**src/rtl/branch_predictor_if.sv**
```systemverilog
// Predictor <-> pipeline bundle: fetch lookup, ID jump resolve, EX branch resolve, miss/redirect, stats.
// Latency: carries no state of its own; every signal is a plain wire between the two sides.
// Backpressure: none on the bundle; EX-side stalls are expressed through freeze_ex.
// Ports (slave = predictor view):
//   in : pc_if, jump_valid_id, pc_id, jump_target_id, pred_taken_id, pred_target_id,
//        branch_valid_ex, freeze_ex, pc_ex, branch_taken_ex, branch_target_ex, pred_taken_ex, pred_target_ex
//   out: next_pc_pred, pred_taken_if, jump_miss, branch_miss, redirect_pc, num_branch, num_miss
interface branch_predictor_if #(
   parameter int WORD_SIZE = 16
);
   // fetch lookup
   logic [WORD_SIZE-1:0] pc_if;
   logic [WORD_SIZE-1:0] next_pc_pred;
   logic                 pred_taken_if;
   // ID jump resolution
   logic                 jump_valid_id;
   logic [WORD_SIZE-1:0] pc_id;
   logic [WORD_SIZE-1:0] jump_target_id;
   logic                 pred_taken_id;
   logic [WORD_SIZE-1:0] pred_target_id;
   // EX branch resolution
   logic                 branch_valid_ex;
   logic                 freeze_ex;
   logic [WORD_SIZE-1:0] pc_ex;
   logic                 branch_taken_ex;
   logic [WORD_SIZE-1:0] branch_target_ex;
   logic                 pred_taken_ex;
   logic [WORD_SIZE-1:0] pred_target_ex;
   // miss reporting and statistics
   logic                 jump_miss;
   logic                 branch_miss;
   logic [WORD_SIZE-1:0] redirect_pc;
   logic [15:0]          num_branch;
   logic [15:0]          num_miss;

   modport master (
      output pc_if, jump_valid_id, pc_id, jump_target_id, pred_taken_id, pred_target_id,
             branch_valid_ex, freeze_ex, pc_ex, branch_taken_ex, branch_target_ex,
             pred_taken_ex, pred_target_ex,
      input  next_pc_pred, pred_taken_if, jump_miss, branch_miss, redirect_pc,
             num_branch, num_miss
   );

   modport slave (
      input  pc_if, jump_valid_id, pc_id, jump_target_id, pred_taken_id, pred_target_id,
             branch_valid_ex, freeze_ex, pc_ex, branch_taken_ex, branch_target_ex,
             pred_taken_ex, pred_target_ex,
      output next_pc_pred, pred_taken_if, jump_miss, branch_miss, redirect_pc,
             num_branch, num_miss
   );
endinterface

```
**src/rtl/branch_predictor.sv**
```systemverilog
// Direct-mapped BTB with 2-bit saturating counters; predicts next fetch PC, flags ID jump / EX branch misses.
// Latency: lookup, miss and redirect are combinational; table and statistic updates land on the next clk edge.
// Backpressure: freeze_ex blocks EX-side table/stat updates but not branch_miss; ID writes are idempotent.
// Ports: clk, reset (async, active-high), bp (branch_predictor_if.slave) carrying all pipeline signals.
module branch_predictor #(
   parameter int WORD_SIZE = 16,
   parameter int IDX_BITS  = 4,
   parameter bit PREDICT   = 1'b1
) (
   input  logic               clk,
   input  logic               reset,
   branch_predictor_if.slave  bp
);
   localparam int ENTRIES = 1 << IDX_BITS;
   localparam int TAG_W   = WORD_SIZE - IDX_BITS;
   localparam logic [WORD_SIZE-1:0] PC_INC = WORD_SIZE'(1);

   logic [ENTRIES-1:0]   valid_q;
   logic [TAG_W-1:0]     tag_q    [ENTRIES];
   logic [WORD_SIZE-1:0] target_q [ENTRIES];
   logic [1:0]           ctr_q    [ENTRIES];
   logic [15:0]          num_branch_q, num_branch_d;
   logic [15:0]          num_miss_q,   num_miss_d;

   // index/tag split for each of the three access ports
   logic [IDX_BITS-1:0] idx_if, idx_id, idx_ex;
   logic [TAG_W-1:0]    tag_if, tag_id, tag_ex;
   assign idx_if = bp.pc_if[IDX_BITS-1:0];
   assign idx_id = bp.pc_id[IDX_BITS-1:0];
   assign idx_ex = bp.pc_ex[IDX_BITS-1:0];
   assign tag_if = bp.pc_if[WORD_SIZE-1:IDX_BITS];
   assign tag_id = bp.pc_id[WORD_SIZE-1:IDX_BITS];
   assign tag_ex = bp.pc_ex[WORD_SIZE-1:IDX_BITS];

   // Fetch lookup reads the registered table, so a same-cycle write is seen one cycle later.
   logic hit_if;
   assign hit_if           = valid_q[idx_if] && (tag_q[idx_if] == tag_if) && ctr_q[idx_if][1];
   assign bp.pred_taken_if = hit_if && PREDICT;
   assign bp.next_pc_pred  = bp.pred_taken_if ? target_q[idx_if] : bp.pc_if + PC_INC;

   // Miss detection: an EX branch miss flushes ID, so it masks any ID jump verdict.
   logic branch_miss, jump_miss;
   assign branch_miss = bp.branch_valid_ex &&
                        ((bp.branch_taken_ex != bp.pred_taken_ex) ||
                         (bp.branch_taken_ex && (bp.pred_target_ex != bp.branch_target_ex)));
   assign jump_miss   = bp.jump_valid_id && !branch_miss &&
                        (!bp.pred_taken_id || (bp.pred_target_id != bp.jump_target_id));

   assign bp.branch_miss = branch_miss;
   assign bp.jump_miss   = jump_miss;
   assign bp.redirect_pc = branch_miss ? (bp.branch_taken_ex ? bp.branch_target_ex : bp.pc_ex + PC_INC)
                                       : bp.jump_target_id;

   // Update qualifiers
   logic ex_upd, ex_hit, id_upd, id_wr;
   assign ex_upd = bp.branch_valid_ex && !bp.freeze_ex;
   assign ex_hit = valid_q[idx_ex] && (tag_q[idx_ex] == tag_ex);
   assign id_upd = bp.jump_valid_id && !branch_miss;
   // EX owns the entry when both ports target the same index in one cycle.
   assign id_wr  = id_upd && !(ex_upd && (idx_id == idx_ex));

   always_comb begin
      num_branch_d = num_branch_q + 16'(ex_upd) + 16'(id_upd);
      num_miss_d   = num_miss_q + 16'(branch_miss && !bp.freeze_ex) + 16'(jump_miss);
   end

   assign bp.num_branch = num_branch_q;
   assign bp.num_miss   = num_miss_q;

   always_ff @(posedge clk or posedge reset) begin
      if (reset) begin
         valid_q      <= '0;
         num_branch_q <= '0;
         num_miss_q   <= '0;
         for (int i = 0; i < ENTRIES; i++) begin
            tag_q[i]    <= '0;
            target_q[i] <= '0;
            ctr_q[i]    <= 2'b01;
         end
      end else begin
         num_branch_q <= num_branch_d;
         num_miss_q   <= num_miss_d;
         if (ex_upd) begin
            if (ex_hit) begin
               if (bp.branch_taken_ex) begin
                  if (ctr_q[idx_ex] != 2'b11) ctr_q[idx_ex] <= ctr_q[idx_ex] + 2'b01;
                  target_q[idx_ex] <= bp.branch_target_ex;
               end else begin
                  if (ctr_q[idx_ex] != 2'b00) ctr_q[idx_ex] <= ctr_q[idx_ex] - 2'b01;
               end
            end else if (bp.branch_taken_ex) begin
               // allocate weakly-taken; not-taken misses leave the table alone
               valid_q[idx_ex]  <= 1'b1;
               tag_q[idx_ex]    <= tag_ex;
               target_q[idx_ex] <= bp.branch_target_ex;
               ctr_q[idx_ex]    <= 2'b10;
            end
         end
         if (id_wr) begin
            valid_q[idx_id]  <= 1'b1;
            tag_q[idx_id]    <= tag_id;
            target_q[idx_id] <= bp.jump_target_id;
            ctr_q[idx_id]    <= 2'b11;
         end
      end
   end
endmodule

```
**src/flat_wrapper.sv**
```systemverilog
// flat-port wrapper written by rule: the top's interface ports become plain ports
module branch_predictor_flat 
#(
   parameter int WORD_SIZE = 16,
   parameter int IDX_BITS  = 4,
   parameter bit PREDICT   = 1'b1
)
  (clk, reset, bp_pc_if, bp_jump_valid_id, bp_pc_id, bp_jump_target_id, bp_pred_taken_id, bp_pred_target_id, bp_branch_valid_ex, bp_freeze_ex, bp_pc_ex, bp_branch_taken_ex, bp_branch_target_ex, bp_pred_taken_ex, bp_pred_target_ex, bp_next_pc_pred, bp_pred_taken_if, bp_jump_miss, bp_branch_miss, bp_redirect_pc, bp_num_branch, bp_num_miss);
  branch_predictor_if #(.WORD_SIZE(WORD_SIZE)) bp_i ();
  input  logic clk;
  input  logic reset;
  input wire logic [$bits(bp_i.pc_if)-1:0] bp_pc_if;
  input wire logic [$bits(bp_i.jump_valid_id)-1:0] bp_jump_valid_id;
  input wire logic [$bits(bp_i.pc_id)-1:0] bp_pc_id;
  input wire logic [$bits(bp_i.jump_target_id)-1:0] bp_jump_target_id;
  input wire logic [$bits(bp_i.pred_taken_id)-1:0] bp_pred_taken_id;
  input wire logic [$bits(bp_i.pred_target_id)-1:0] bp_pred_target_id;
  input wire logic [$bits(bp_i.branch_valid_ex)-1:0] bp_branch_valid_ex;
  input wire logic [$bits(bp_i.freeze_ex)-1:0] bp_freeze_ex;
  input wire logic [$bits(bp_i.pc_ex)-1:0] bp_pc_ex;
  input wire logic [$bits(bp_i.branch_taken_ex)-1:0] bp_branch_taken_ex;
  input wire logic [$bits(bp_i.branch_target_ex)-1:0] bp_branch_target_ex;
  input wire logic [$bits(bp_i.pred_taken_ex)-1:0] bp_pred_taken_ex;
  input wire logic [$bits(bp_i.pred_target_ex)-1:0] bp_pred_target_ex;
  output wire logic [$bits(bp_i.next_pc_pred)-1:0] bp_next_pc_pred;
  output wire logic [$bits(bp_i.pred_taken_if)-1:0] bp_pred_taken_if;
  output wire logic [$bits(bp_i.jump_miss)-1:0] bp_jump_miss;
  output wire logic [$bits(bp_i.branch_miss)-1:0] bp_branch_miss;
  output wire logic [$bits(bp_i.redirect_pc)-1:0] bp_redirect_pc;
  output wire logic [$bits(bp_i.num_branch)-1:0] bp_num_branch;
  output wire logic [$bits(bp_i.num_miss)-1:0] bp_num_miss;
  assign bp_i.pc_if = bp_pc_if;
  assign bp_i.jump_valid_id = bp_jump_valid_id;
  assign bp_i.pc_id = bp_pc_id;
  assign bp_i.jump_target_id = bp_jump_target_id;
  assign bp_i.pred_taken_id = bp_pred_taken_id;
  assign bp_i.pred_target_id = bp_pred_target_id;
  assign bp_i.branch_valid_ex = bp_branch_valid_ex;
  assign bp_i.freeze_ex = bp_freeze_ex;
  assign bp_i.pc_ex = bp_pc_ex;
  assign bp_i.branch_taken_ex = bp_branch_taken_ex;
  assign bp_i.branch_target_ex = bp_branch_target_ex;
  assign bp_i.pred_taken_ex = bp_pred_taken_ex;
  assign bp_i.pred_target_ex = bp_pred_target_ex;
  assign bp_next_pc_pred = bp_i.next_pc_pred;
  assign bp_pred_taken_if = bp_i.pred_taken_if;
  assign bp_jump_miss = bp_i.jump_miss;
  assign bp_branch_miss = bp_i.branch_miss;
  assign bp_redirect_pc = bp_i.redirect_pc;
  assign bp_num_branch = bp_i.num_branch;
  assign bp_num_miss = bp_i.num_miss;
  branch_predictor #(.WORD_SIZE(WORD_SIZE), .IDX_BITS(IDX_BITS), .PREDICT(PREDICT)) u_core (.clk(clk), .reset(reset), .bp(bp_i));
endmodule
```
**config.mk**
```make
export PLATFORM = asap7
export DESIGN_NAME = branch_predictor_flat
export DESIGN_NICKNAME = d
export VERILOG_FILES = /design/src/rtl/branch_predictor_if.sv /design/src/rtl/branch_predictor.sv /design/src/flat_wrapper.sv
export SDC_FILE = /design/constraint.sdc
export NUM_CORES = 2
export LEC_CHECK = 0
export BUFFER_PORTS_ARGS = -buffer_cell BUFx2_ASAP7_75t_R
export CAP_MARGIN = 5
export CORE_ASPECT_RATIO = 2
export CORE_MARGIN = 1.2
export CORE_UTILIZATION = 35
export CORNER = WC
export DETAILED_ROUTE_END_ITERATION = 12
export SYNTH_ARGS = -nofsm -noshare
export SYNTH_HDL_FRONTEND = slang
export SYNTH_SLANG_ARGS = --single-unit
```
**constraint.sdc**
```tcl
# times in ps, capacitances in fF
create_clock -name clk -period 3190 [get_ports clk]
set_input_delay 159.5 -clock clk [delete_from_list [all_inputs] [get_ports clk]]
set_output_delay 159.5 -clock clk [all_outputs]
set_load 1 [all_outputs]
```
* Word level (Yosys, flattened, before mapping)
Index checks and enable logic that the tools add are counted.
Cells by class: add/sub/neg operators 8, magnitude comparators 10, equality and inequality tests 7, multiplexer cells 62, bitwise logic cells 9, reductions and logical operators 22
Operators by type and width (count):
- $mux 192 | 4
- $mux 256 | 3
- $bwmux 256 | 2
- $bwmux 192 | 2
- $mux 32 | 7
- $mux 16 | 11
- $demux 16 s4 | 2
- $bmux 12 s4 | 2
- $demux 12 s4 | 2
- $mux 12 | 6
- $add 16x1->16 | 4
- $bmux 16 s4 | 1
- $bwmux 32 | 2
- $or 16x16->16 | 3
- $add 16x1->16 const B | 2
- $ne 16x16->1 | 2
- $or 32x32->32 | 1
- $eq 12x12->1 | 2
- $and 16x16->16 | 1
- $bmux 2 s4 | 2
- $demux 2 s4 | 2
- $not 16->16 | 1
- $ge 5x5->1 const B | 3
- $logic_and 1x1->1 | 15
- other kinds (16) | 36
Storage, ports and cells: flip-flop bits (word level) 528, logic and storage cells 169

* Depth between registers and ports, before layout
depth in word-level cells 12, depth in mapped cells 19, gate-level depth less buffers 17

* Least setup slack after synthesis
Ideal clock, no wire load.
path type input to register, start point input port bp_branch_target_ex[11], end point register u_core.num_miss_q[15] (netlist: u_core.bp.num_miss[15]), arrival time 1012.8 ps, data required time 3155.8 ps, path slack 2143.0 ps, stages 18, buffers on the path 2, path through XNOR2x2 OA211x2 AND4x1 AO21x1 BUFx2 INVx1 BUFx2 NAND2x1 FAx1 INVx1 OR4x1 OR4x1 OR3x1 OR2x2 OR3x1 OR3x1 OR2x2 XNOR2x2
On the way: longest elaborated chain between the ends 8
Ends and longest elaborated chain:
- start, declared | RTL line flat_wrapper.sv:22 | input wire logic [$bits(bp_i.branch_target_ex)-1:0] bp_branch_target_ex;
- $ne 16x16->1 * | RTL line branch_predictor.sv:45 | (bp.branch_taken_ex && (bp.pred_target_ex != bp.branch_target_ex)));
- $logic_and 1x1->1 * | RTL line branch_predictor.sv:45
- $logic_or 1x1->1 * | RTL line branch_predictor.sv:44 | ((bp.branch_taken_ex != bp.pred_taken_ex) ||
- $logic_and 1x1->1 * | RTL line branch_predictor.sv:43 | assign branch_miss = bp.branch_valid_ex &&
- named net bp_branch_miss | RTL line flat_wrapper.sv:28 | output wire logic [$bits(bp_i.branch_miss)-1:0] bp_branch_miss;
- parallel branches: the longest is 3 deep, another holds $add 16x1->16
- $add 16x1->16 * | RTL line branch_predictor.sv:64 | num_miss_d = num_miss_q + 16'(branch_miss && !bp.freeze_ex) + 16'(jump_miss);
- named net u_core.num_miss_d[15] | RTL line branch_predictor.sv:23 | logic [15:0] num_miss_q, num_miss_d;
- end signal, assigned | RTL line branch_predictor.sv:82 | num_miss_q <= num_miss_d;
- end, declared | RTL line branch_predictor.sv:23
Mark *: on every way through the listed nets, which the timed path passes.

* Worst setup path in the final report
start point input port bp_pc_ex[0], end point register u_core.tag_q[70] in the netlist's numbering
On the way: longest elaborated chain between the ends 11
Ends and longest elaborated chain:
- start, declared | RTL line flat_wrapper.sv:20 | input wire logic [$bits(bp_i.pc_ex)-1:0] bp_pc_ex;
- $not 4->5 (not written as such) | RTL line branch_predictor.sv:57, branch_predictor.sv:94
- $ge 5x5->1 (not written as such) or $lt 5x1->1 (tied branches) | RTL line branch_predictor.sv:94 | tag_q[idx_ex] <= tag_ex;
- $logic_and 1x1->1 (not written as such) | RTL line branch_predictor.sv:94
- $mux 12 (not written as such) | RTL line branch_predictor.sv:94
- $demux 12 s4 | RTL line branch_predictor.sv:94
- $bwmux 192 | RTL line branch_predictor.sv:94
- $mux 192 | RTL line branch_predictor.sv:91 | end else if (bp.branch_taken_ex) begin
- $mux 192 | RTL line branch_predictor.sv:84 | if (ex_hit) begin
- $mux 192 | RTL line branch_predictor.sv:83 | if (ex_upd) begin
- $bwmux 192 | RTL line branch_predictor.sv:101 | tag_q[idx_id] <= tag_id;
- $mux 192 * | RTL line branch_predictor.sv:99 | if (id_wr) begin
- end signal, assigned by index | RTL line branch_predictor.sv:94
- end signal, assigned by index | RTL line branch_predictor.sv:101
- end, declared | RTL line branch_predictor.sv:19 | logic [TAG_W-1:0] tag_q [ENTRIES];
Mark *: on every way between the ends. The rest lies on a longest branch, timed or not. The select of a mux whose other input is x is not followed.

==> flow_summary.json <==
{
  "hold_class": "input pin to async pin",
  "fin_crit_ps": 1360,
  "peakVddDrop_v": 0.0005180,
  "synth.area.top_cells": "DFFASRHQNx1, AO221x1, OA211x2, NAND2x1, BUFx2",
  "crit_family": "buffers and inverters",
  "crit_top_cell": "OR4x1",
  "seq_area_frac_synth_pct": 35.54,
  "ios": 187,
  "status": "complete, no violations",
  "cp-end-kind": "flip-flop",
  "r2r-end": "u_core.tag_q[70]$_DFF_PP0_",
  "numPortBuffers": 186,
  "cts_buffer_depth": 3,
  "period_share_pct": 42.65,
  "cap_violations": 0,
  "drive_above_1_share_pct": 29.39,
  "syn_area_sq_um": 563.3,
  "fin_util_pct": 37.95,
  "wl_per_cell_microns": 4.439,
  "slew_headroom_pct": 5.386,
  "critPathBufInv": 5,
  "antenna_cells": 0,
  "num_rows": 209,
  "worst_setup_path_start_kind": "input pin",
  "rrSetupSlack_ps": 2128,
  "fp.dieW_microns": 30.77,
  "reg2reg_depth": 11,
  "grtUsageTotal_pct": 14.33,
  "cts_buffers": 29,
  "nFillCells": 7708,
  "holdBufCountCts": 0,
  "syn_inst": 4196,
  "required_ps": 3301,
  "worst_pin_slew_ps": 302.8,
  "yosysTopAreaCellShare_pct": 35.54,
  "drv_slew": 0,
  "synth.distinct_cells": 43,
  "cts_tree": "built",
  "setup_violations": 0,
  "die_h_microns": 59.13,
  "area_growth_pct": 7.584,
  "grt_max_degree": 106,
  "first_pass_iters": 5,
  "fin_skew_ps": 16.99,
  "vias": 49876,
  "yosys_warnings": 1,
  "avgViaCountPerCell": 9.736,
  "postRouteAntennaNets": 0,
  "r2r-start": "u_core.tag_q[53]$_DFF_PP0_",
  "crit_type": "input pin to flip-flop",
  "grt_pass1_vias": 41246,
  "final_nets": 4699,
  "dpl-instance-area_sq_um": 589.8,
  "gp_congestion": 0.6480,
  "core_area_sq_mm": 0.001597,
  "clock-sinks": 528,
  "final_hold_viol_count": 0,
  "drc": 0,
  "slowest_delay_ps": 143,
  "postCtsResizedCells": 0,
  "stdcell_area_sq_um": 606.0,
  "start_util_pct": 35.28,
  "fp.dieArea_sq_mm": 0.001819,
  "power_leakage_nw": 5375,
  "synth_largest_area_cell": "DFFASRHQNx1",
  "cp.arrival_ps": 1472,
  "cp-startpoint": "bp_pc_ex[0]",
  "total_power_w": 0.0005716,
  "synth_area_per_cell_sq_um": 0.1342,
  "root_buffer": "BUFx16f",
  "grt.overflow.total": 0,
  "cts_setup_buffers": 0,
  "critPathSlowestCell": "OR4x1",
  "max_freq_ghz": 0.7351,
  "worstSkewPairLatency_ps": 131,
  "p_per_area_mw_per_mm2": 943.2,
  "synth_top_flop_cell": "DFFASRHQNx1",
  "wirelength_microns": 22740,
  "path_cells": "BUFx8, BUFx5, BUFx2, AND2x2, AND2x2, OR4x1, AND4x1, XNOR2x2, OR4x1, OR4x1, BUFx5, BUFx3, AO32x1, OA22x2",
  "rsz0062_at_grt": "no",
  "post-dp-hpwl_microns": 15150,
  "async_flop_share_pct": 100.0,
  "drt_iter0_markers": 2040,
  "grt_pass1_wl_microns": 30380,
  "fin_setup_tns_ps": 0,
  "crit_fanout": 86,
  "synth_seq_cells": 528,
  "cts_max_level": 1,
  "clk_pin_slew_ps": 23
}
-- state kept, by name, summed over array words and instances (netlist names) --
name and cells:
u_core.bp.num_miss 16, u_core.bp.num_branch 16, u_core.ctr_q 32, u_core.valid_q 16
u_core.target_q 256, u_core.tag_q 192
-- how the worst max path moves through the flow --
| stage | slack (ps) | to | cells past startpoint |
|---|---|---|---|
| floorplan | 1409 | u_core.ctr_q[0]$_DFF_PP1_ | 1 |
| global placement | 1788 | u_core.tag_q[35]$_DFF_PP0_ | 14 |
| detailed placement | 1781 | u_core.tag_q[70]$_DFF_PP0_ | 14 |
| CTS | 1908 | u_core.tag_q[70]$_DFF_PP0_ | 14 |
| global route | 1844 | u_core.tag_q[70]$_DFF_PP0_ | 14 |
| finish | 1830 | u_core.tag_q[70]$_DFF_PP0_ | 14 |
-- cell usage after synthesis (all sizes together) (81+ instances only) --
library cell	number
AND2	133
AND3	208
AO21	212
AO221	279
AO32	145
AOI21	81
BUF	487
DFFASRHQN	528
INV	331
NAND2	410
NOR2	181
OA21	179
OA211	335
OA22	177
OR3	169
-- power breakdown --
part	internal, W	total, W	switching (W)
logic	0.000107	0.000202	0.0000909
registers	0.000197	0.000229	0.0000305
clock network	0.0000816	0.000141	0.0000589
total	0.000386	0.000572	0.000180
-- metrics by stage --
stage	instances	hold slack [ps]	setup slack (ps)
after global routing	5123	62.42	1844
after CTS	5122	63.21	1908
after detailed placement	5068	102.3	1781
final	5123	62.49	1830
after global placement	5068	103.1	1788
after floorplan	4723	98.56	1409
-- placed cells by master, fill, tap and decap left out, drive strengths merged, types with 7 or more instances in the layout --
cell       count
AND2         133
AND3         208
AND4          24
AND5          15
AO21         212
AO221        279
AO222          9
AO31          12
AO32         145
AOI21         81
BUF          355
DFFASRHQN    528
INV          339
NAND2        410
NAND3         14
NOR2         181
NOR3          18
OA21         179
OA211        335
OA22         177
OA33          11
OAI21         49
OR2           19
OR3          169
OR4           43
OR5            7
TIEHI        528
XNOR2         67
XOR2          30
-- worst reg2reg max path, stage delays in order (launching register included) --
cell and delay [ps]:
DFFASRHQNx1 110, NAND2x1 24, OA211x2 63, OA33x2 66
NAND2x1 43, XNOR2x2 66, OR4x1 57, OR4x1 149
BUFx5 129, BUFx3 188, AO32x1 110, OA22x2 41
-- cells by family (layout without fill, tap and decap cells) --
family	Yosys count	after routing	share of synthesized area [%]
XOR/XNOR	97	97	2.762
flip-flops	528	528	35.54
AND/OR/NAND/NOR	1241	1241	19.98
other	1	528	0.007766
buffers and inverters	818	695	9.005
AO/OA/AOI/OAI	1508	1508	32.62
adder cells (fa/ha/maj)	3	3	0.09578
-- layout make-up --
class | count | area [sq um] | share of cell area (%)
sequential | 528 | 200.2 | 33.03
tap | 523 | 15.25 | 2.517
multi-input combinational | 2849 | 312.3 | 51.54
inverter | 331 | 14.65 | 2.418
tie | 528 | 23.09 | 3.811
timing repair buffer | 310 | 24.73 | 4.081
clock inverter | 9 | 1.021 | 0.1684
clock buffer | 45 | 14.74 | 2.433
-- per-layer routing --
metal / routed length [microns] / share of wire, % / global-route usage, %
M5: 1672 / 7.4 / 6.356
M4: 3055 / 13 / 3.415
M3: 11980 / 53 / 32.48
M6: 13 / 0.057 / 0.01032
M2: 5981 / 26 / 26.95
M7: 43 / 0.19 / 0.1780
No activity file was read; power rests on OpenSTA's default activity.
